[config.mk]
export PLATFORM = asap7
export DESIGN_NAME = cla_pipe_add32
export DESIGN_NICKNAME = d
export VERILOG_FILES = /design/src/rtl/cla_pipe_add32.sv
export SDC_FILE = /design/constraint.sdc
export NUM_CORES = 1
export LEC_CHECK = 0
export BUFFER_PORTS_ARGS = -buffer_cell BUFx3_ASAP7_75t_R
export CELL_PAD_IN_SITES_DETAIL_PLACEMENT = 1
export CELL_PAD_IN_SITES_GLOBAL_PLACEMENT = 2
export CORE_MARGIN = 1
export CORE_UTILIZATION = 40
export CORNER = WC
export DETAILED_ROUTE_END_ITERATION = 7
export PLACE_DENSITY_LB_ADDON = 0.1
export SLEW_MARGIN = 10
export SYNTH_ARGS = -nofsm -noshare
export SYNTH_HDL_FRONTEND = slang
export SYNTH_HIERARCHICAL = 1
export SYNTH_MINIMUM_KEEP_SIZE = 0
export SYNTH_SLANG_ARGS = --single-unit
[constraint.sdc]
# times in ps, capacitances in fF
create_clock -name clk -period 1140 [get_ports clk]
set_input_delay 114 -clock clk [delete_from_list [all_inputs] [get_ports clk]]
set_output_delay 114 -clock clk [all_outputs]
set_load 1 [all_outputs]
[src/rtl/cla_pipe_add32.sv]
// ---------------------------------------------------------------------------
// cla_pipe_add32 -- two-stage pipelined 32-bit adder built from two 16-bit
// carry-lookahead slices, behind a valid/ready stream interface.
//
//   Stage 1 : low halves added by one CLA slice. The low sum and the carry
//             out of bit 15 (c16) are registered. The high operand halves
//             and the tag are registered alongside them.
//   Stage 2 : high halves added by the second slice using the registered
//             c16. The result is written to the output register.
//
// Ports
//   clk        clock; all state updates on the rising edge
//   rst        asynchronous, active-high reset
//   in_valid   upstream offers an operation
//   in_ready   block accepts the operation this cycle
//   in_a/in_b  2*HALF-bit operands
//   in_ci      carry into bit 0
//   in_tag     TAGW-bit sideband tag, returned unchanged
//   out_valid  result available
//   out_ready  downstream accepts the result
//   out_sum    (A+B+ci) mod 2^(2*HALF)
//   out_co     carry out of the top bit
//   out_ovf    signed overflow (carry into top bit XOR carry out of it)
//   out_tag    tag of this result
//
// HALF must be 16. Other values are not supported.
// ---------------------------------------------------------------------------

// One carry-lookahead slice: 4-bit groups with group generate/propagate and
// a second lookahead level across the groups. W must be a multiple of 4.
module cla_slice #(
  parameter int W = 16
) (
  input  logic [W-1:0] a,
  input  logic [W-1:0] b,
  input  logic         ci,
  output logic [W-1:0] sum,
  output logic         co
);

  localparam int NG = W / 4;

  always_comb begin
    logic [W-1:0]  g;
    logic [W-1:0]  p;
    logic [W:0]    c;
    logic [NG-1:0] gg;
    logic [NG-1:0] gp;
    logic [NG:0]   cg;

    // NOTE: every combinational variable gets a value on entry, so no path
    // through the block can leave one unassigned and infer a latch.
    g   = a & b;
    p   = a ^ b;
    c   = '0;
    gg  = '0;
    gp  = '1;
    cg  = '0;
    sum = '0;
    co  = 1'b0;

    // Group generate/propagate for each 4-bit group.
    for (int k = 0; k < NG; k++) begin
      for (int j = 0; j < 4; j++) begin
        gg[k] = g[4*k+j] | (p[4*k+j] & gg[k]);
        gp[k] = gp[k] & p[4*k+j];
      end
    end

    // Second level: carry into each group, from group terms only.
    cg[0] = ci;
    for (int k = 0; k < NG; k++) begin
      cg[k+1] = gg[k] | (gp[k] & cg[k]);
    end

    // Carries inside each group start from that group's lookahead carry.
    for (int k = 0; k < NG; k++) begin
      c[4*k] = cg[k];
      for (int j = 0; j < 3; j++) begin
        c[4*k+j+1] = g[4*k+j] | (p[4*k+j] & c[4*k+j]);
      end
    end
    c[W] = cg[NG];

    sum = p ^ c[W-1:0];
    co  = c[W];
  end

endmodule

module cla_pipe_add32 #(
  parameter int HALF = 16,
  parameter int TAGW = 4
) (
  input  logic              clk,
  input  logic              rst,
  input  logic              in_valid,
  output logic              in_ready,
  input  logic [2*HALF-1:0] in_a,
  input  logic [2*HALF-1:0] in_b,
  input  logic              in_ci,
  input  logic [TAGW-1:0]   in_tag,
  output logic              out_valid,
  input  logic              out_ready,
  output logic [2*HALF-1:0] out_sum,
  output logic              out_co,
  output logic              out_ovf,
  output logic [TAGW-1:0]   out_tag
);

  // Stage 1 registers.
  logic            s1_valid;
  logic [HALF-1:0] s1_lo_sum;
  logic            s1_c16;
  logic [HALF-1:0] s1_a_hi;
  logic [HALF-1:0] s1_b_hi;
  logic [TAGW-1:0] s1_tag;

  // Slice results.
  logic [HALF-1:0] lo_sum;
  logic            lo_co;
  logic [HALF-1:0] hi_sum;
  logic            hi_co;
  logic            c_top_in;

  // Handshake terms.
  logic s2_take;
  logic in_fire;
  logic s1_fire;

  cla_slice #(.W(HALF)) u_lo (
    .a   (in_a[HALF-1:0]),
    .b   (in_b[HALF-1:0]),
    .ci  (in_ci),
    .sum (lo_sum),
    .co  (lo_co)
  );

  cla_slice #(.W(HALF)) u_hi (
    .a   (s1_a_hi),
    .b   (s1_b_hi),
    .ci  (s1_c16),
    .sum (hi_sum),
    .co  (hi_co)
  );

  // Carry into the top bit, recovered from the top sum bit:
  // sum = a ^ b ^ cin, so cin = a ^ b ^ sum.
  assign c_top_in = s1_a_hi[HALF-1] ^ s1_b_hi[HALF-1] ^ hi_sum[HALF-1];

  // The output register can take a new result when empty or draining.
  assign s2_take  = !out_valid || out_ready;
  // Stage 1 can take an operation when empty or moving forward this edge.
  // This depends combinationally on out_ready only, never on in_valid.
  assign in_ready = !s1_valid || s2_take;
  assign in_fire  = in_valid && in_ready;
  assign s1_fire  = s1_valid && s2_take;

  // NOTE: all sequential state uses non-blocking assignments, so each edge
  // sees the pre-edge values of the other registers regardless of order.
  // Data registers are reset too, so outputs are clean from reset.
  always_ff @(posedge clk or posedge rst) begin
    if (rst) begin
      s1_valid  <= 1'b0;
      s1_lo_sum <= '0;
      s1_c16    <= 1'b0;
      s1_a_hi   <= '0;
      s1_b_hi   <= '0;
      s1_tag    <= '0;
    end else begin
      s1_valid <= in_fire || (s1_valid && !s2_take);
      if (in_fire) begin
        s1_lo_sum <= lo_sum;
        s1_c16    <= lo_co;
        s1_a_hi   <= in_a[2*HALF-1:HALF];
        s1_b_hi   <= in_b[2*HALF-1:HALF];
        s1_tag    <= in_tag;
      end
    end
  end

  always_ff @(posedge clk or posedge rst) begin
    if (rst) begin
      out_valid <= 1'b0;
      out_sum   <= '0;
      out_co    <= 1'b0;
      out_ovf   <= 1'b0;
      out_tag   <= '0;
    end else begin
      out_valid <= s1_fire || (out_valid && !out_ready);
      // Fields load only when a new result moves in, so they hold while
      // stalled and while idle.
      if (s1_fire) begin
        out_sum <= {hi_sum, s1_lo_sum};
        out_co  <= hi_co;
        out_ovf <= c_top_in ^ hi_co;
        out_tag <= s1_tag;
      end
    end
  end

endmodule

==> results.ini <==
[sta]
maxSlewViolCount=0
worst_relative_slew_slack=0.2662
timing.hold.ws_ps=43.92
final-setup-viol-count=0
rsz_0062_raised_after_global_routing=false
final_hold_viol_count=0
final.setup_skew_ps=7.259
min_period_ps=719.6
max_freq_mhz=1390
final.period_utilization=0.6312
timing.setup.tns_ps=0
worst-slew-pin-transition_ps=234.8

[floorplan]
pin_count=113
die_area_um2=262.1
initial_utilization=0.4054
die_w_um=16.19
placement_rows=52
chipHeight_um=16.19
design.core.area_um2=198.6

[layout]
fillCellCount=1369
final_common_cell=INVx1_ASAP7_75t_R
finish.utilization=0.4927
seqCellArea_um2=35.25
nNetsFinal=872
layout-area-overhead-vs-synth_pct=21.55
multiInputGateArea_um2=37.11
finish.cell_count_without_fillers=884
n_antenna_cell=0
drive_gt1_frac=0.4628
most_used_cells_in_the_layout_excluding_fill_and_tap_cells=133 x INVx1_ASAP7_75t_R, 112 x BUFx3_ASAP7_75t_R, 103 x OA21x2_ASAP7_75t_R

[logic_synthesis]
dominantRegCellSynth=DFFASRHQNx1_ASAP7_75t_R
synth_sequential_area_ratio=0.4378
synth.avg_cell_area_um2=0.1398
synth-seq-cells=93
synthesis.area_um2=80.53
yosys_warnings=34
synth.lib_cells_used.distinct=29
postSynthCellCount=576
synth-async-reset-ratio=1.000

[global_route]
maximum_number_of_pins_on_one_net_before_global_route_repair=57
globalRouteTotalUtil=0.07850
first_global_vias=5614
overflow_left_after_global_routing=0
grt_first_pass_wirelength_mm=2.677

[power]
report.power.total_mw=0.2632
static_leakage_nw=882.2
peakVddDrop_mv=0.6109
power.density_nw_per_um2=2689

[routing]
avgViaCountPerCell=6.079
drt-total-wl_mm=1.639
detailedRoute.firstPassIterationCount=4
detail-route-antenna-nets=0
count_of_vias_placed_by_the_detailed_router=5374
avgRoutedWirePerCell_um=1.854
drt-initial-drc-count=83
drc_errors=0

[place]
number_of_placed_cells_counting_well_taps=866
dp_hpwl_mm=1.230
portBuffers=112
gpl_congestion=0.5750

[cts]
clk-insertion-delay-late_ps=96
cts_tree=built
clk_path_buf_depth=2
cts_buf_count=9
cts.htree.levels=3
clock_sink_count=93
root_buffer=BUFx4_ASAP7_75t_R
post-cts-setup-buffers=0
post_cts_resized=0
clkTransAtPathRegs_ps=40
hold_buffers_post_cts=0

[outcome]
outcome=finished clean

[critical_path]
critical_path_required_ps=1205
worstPathMaxFanout=5
worst_ep_arrival_time_ps=784
end_kind=flop
sort_of_element_at_the_start_of_the_critical_path=flop
criticalPathCategory=flop to flop

[hold_path]
min_path_type=input pin to flop

[flow_run]
max-cap-violations=0

[cell usage after synthesis (4+ instances only)]
| cell type | count | area, µm² |
|---|---|---|
| OA21x2_ASAP7_75t_R | 103 | 10.51 |
| OR3x1_ASAP7_75t_R | 40 | 3.499 |
| OA22x2_ASAP7_75t_R | 4 | 0.5832 |
| MAJx2_ASAP7_75t_R | 8 | 1.050 |
| AND2x2_ASAP7_75t_R | 4 | 0.3499 |
| XNOR2x2_ASAP7_75t_R | 15 | 2.406 |
| INVx1_ASAP7_75t_R | 134 | 5.861 |
| OA31x2_ASAP7_75t_R | 5 | 1.094 |
| BUFx6f_ASAP7_75t_R | 7 | 1.021 |
| DFFASRHQNx1_ASAP7_75t_R | 93 | 35.25 |
| XOR2x2_ASAP7_75t_R | 12 | 1.925 |
| FAx1_ASAP7_75t_R | 24 | 4.899 |
| NOR2x1_ASAP7_75t_R | 4 | 0.3499 |
| NAND2x1_ASAP7_75t_R | 6 | 0.5249 |
| AO21x1_ASAP7_75t_R | 5 | 0.4374 |
| AO22x1_ASAP7_75t_R | 8 | 1.050 |
| AND5x1_ASAP7_75t_R | 4 | 0.4666 |
| OR2x2_ASAP7_75t_R | 66 | 5.774 |
| BUFx2_ASAP7_75t_R | 17 | 1.239 |
[layout make-up]
type                            count  share of cell area
Clock buffer                       14             0.01683
Clock inverter                      2            0.001639
Inverter                          134             0.06033
Multi-Input combinational cell    324              0.3791
Sequential cell                    93              0.3602
Tap cell                          104             0.03098
Tie cell                           93             0.04156
Timing Repair Buffer              120              0.1093
[flip-flops by register name, summed over array words and instances, names as in the netlist]
signal / count
s1_c16: 1
out_co: 1
s1_a_hi: 16
s1_valid: 1
out_tag: 4
s1_lo_sum: 16
out_valid: 1
out_sum: 32
s1_b_hi: 16
s1_tag: 4
out_ovf: 1
[kinds of logic after synthesis]
logic type      count (synthesis)  synth area share
fa+ha+maj                      32           0.07387
flops                          93            0.4378
xor+xnor                       27           0.05378
other cells                     1         0.0005432
compound gates                138            0.1930
simple gates                  127            0.1401
buf+inv                       158            0.1009
[power breakdown]
| part | internal (mW) | switching [mW] |
|---|---|---|
| Sequential | 0.0945 | 0.00549 |
| Clock | 0.0211 | 0.0245 |
| Combinational | 0.0662 | 0.0505 |
[metal layers]
layer	up-vias	wire length, µm	GRT usage
M6	0	0	0
M1	2067	-	-
M5	0	81	0.03165
M3	225	808	0.1609
M7	-	0	0
M4	75	109	0.02271
M2	3007	640	0.1691
[final timing paths]
| kind | from | end | slack [ps] | cells past startpoint |
|---|---|---|---|---|
| min in group asynchronous | rst | out_sum[13]$_DFFE_PP0P_ | 50 | 2 |
| hold reg to reg | out_ovf$_DFFE_PP0P_ | out_ovf$_DFFE_PP0P_ | 105 | 2 |
| max in group asynchronous | rst | out_sum[7]$_DFFE_PP0P_ | 844 | 5 |
| setup / recovery | s1_b_hi[1]$_DFFE_PP0P_ | out_ovf$_DFFE_PP0P_ | 420 | 14 |
| setup reg to reg | s1_b_hi[1]$_DFFE_PP0P_ | out_ovf$_DFFE_PP0P_ | 420 | 14 |
| hold / removal | in_valid | s1_valid$_DFF_PP0_ | 44 | 2 |
[worst max-delay path, stage by stage (launching register included)]
cell	delay (ps)
DFFASRHQNx1_ASAP7_75t_R	88
INVx1_ASAP7_75t_R	37
AO222x2_ASAP7_75t_R	71
OR2x2_ASAP7_75t_R	38
OA211x2_ASAP7_75t_R	58
AO22x2_ASAP7_75t_R	47
OR2x2_ASAP7_75t_R	39
FAx1_ASAP7_75t_R	31
INVx1_ASAP7_75t_R	27
FAx1_ASAP7_75t_R	44
FAx1_ASAP7_75t_R	43
XNOR2x2_ASAP7_75t_R	51
XNOR2x2_ASAP7_75t_R	45
XNOR2x2_ASAP7_75t_R	53
AOI21x1_ASAP7_75t_R	18
[metrics by stage]
step / setup WS, ps / cell area, µm²
global route: 389.6 / 97.88
global placement: 426.5 / 95.60
detailed placement: 421.4 / 95.60
finish: 420.4 / 97.88
floorplan: 448.0 / 84.55
CTS: 414.8 / 97.41
Note: power is estimated with default switching activity, not from simulation.
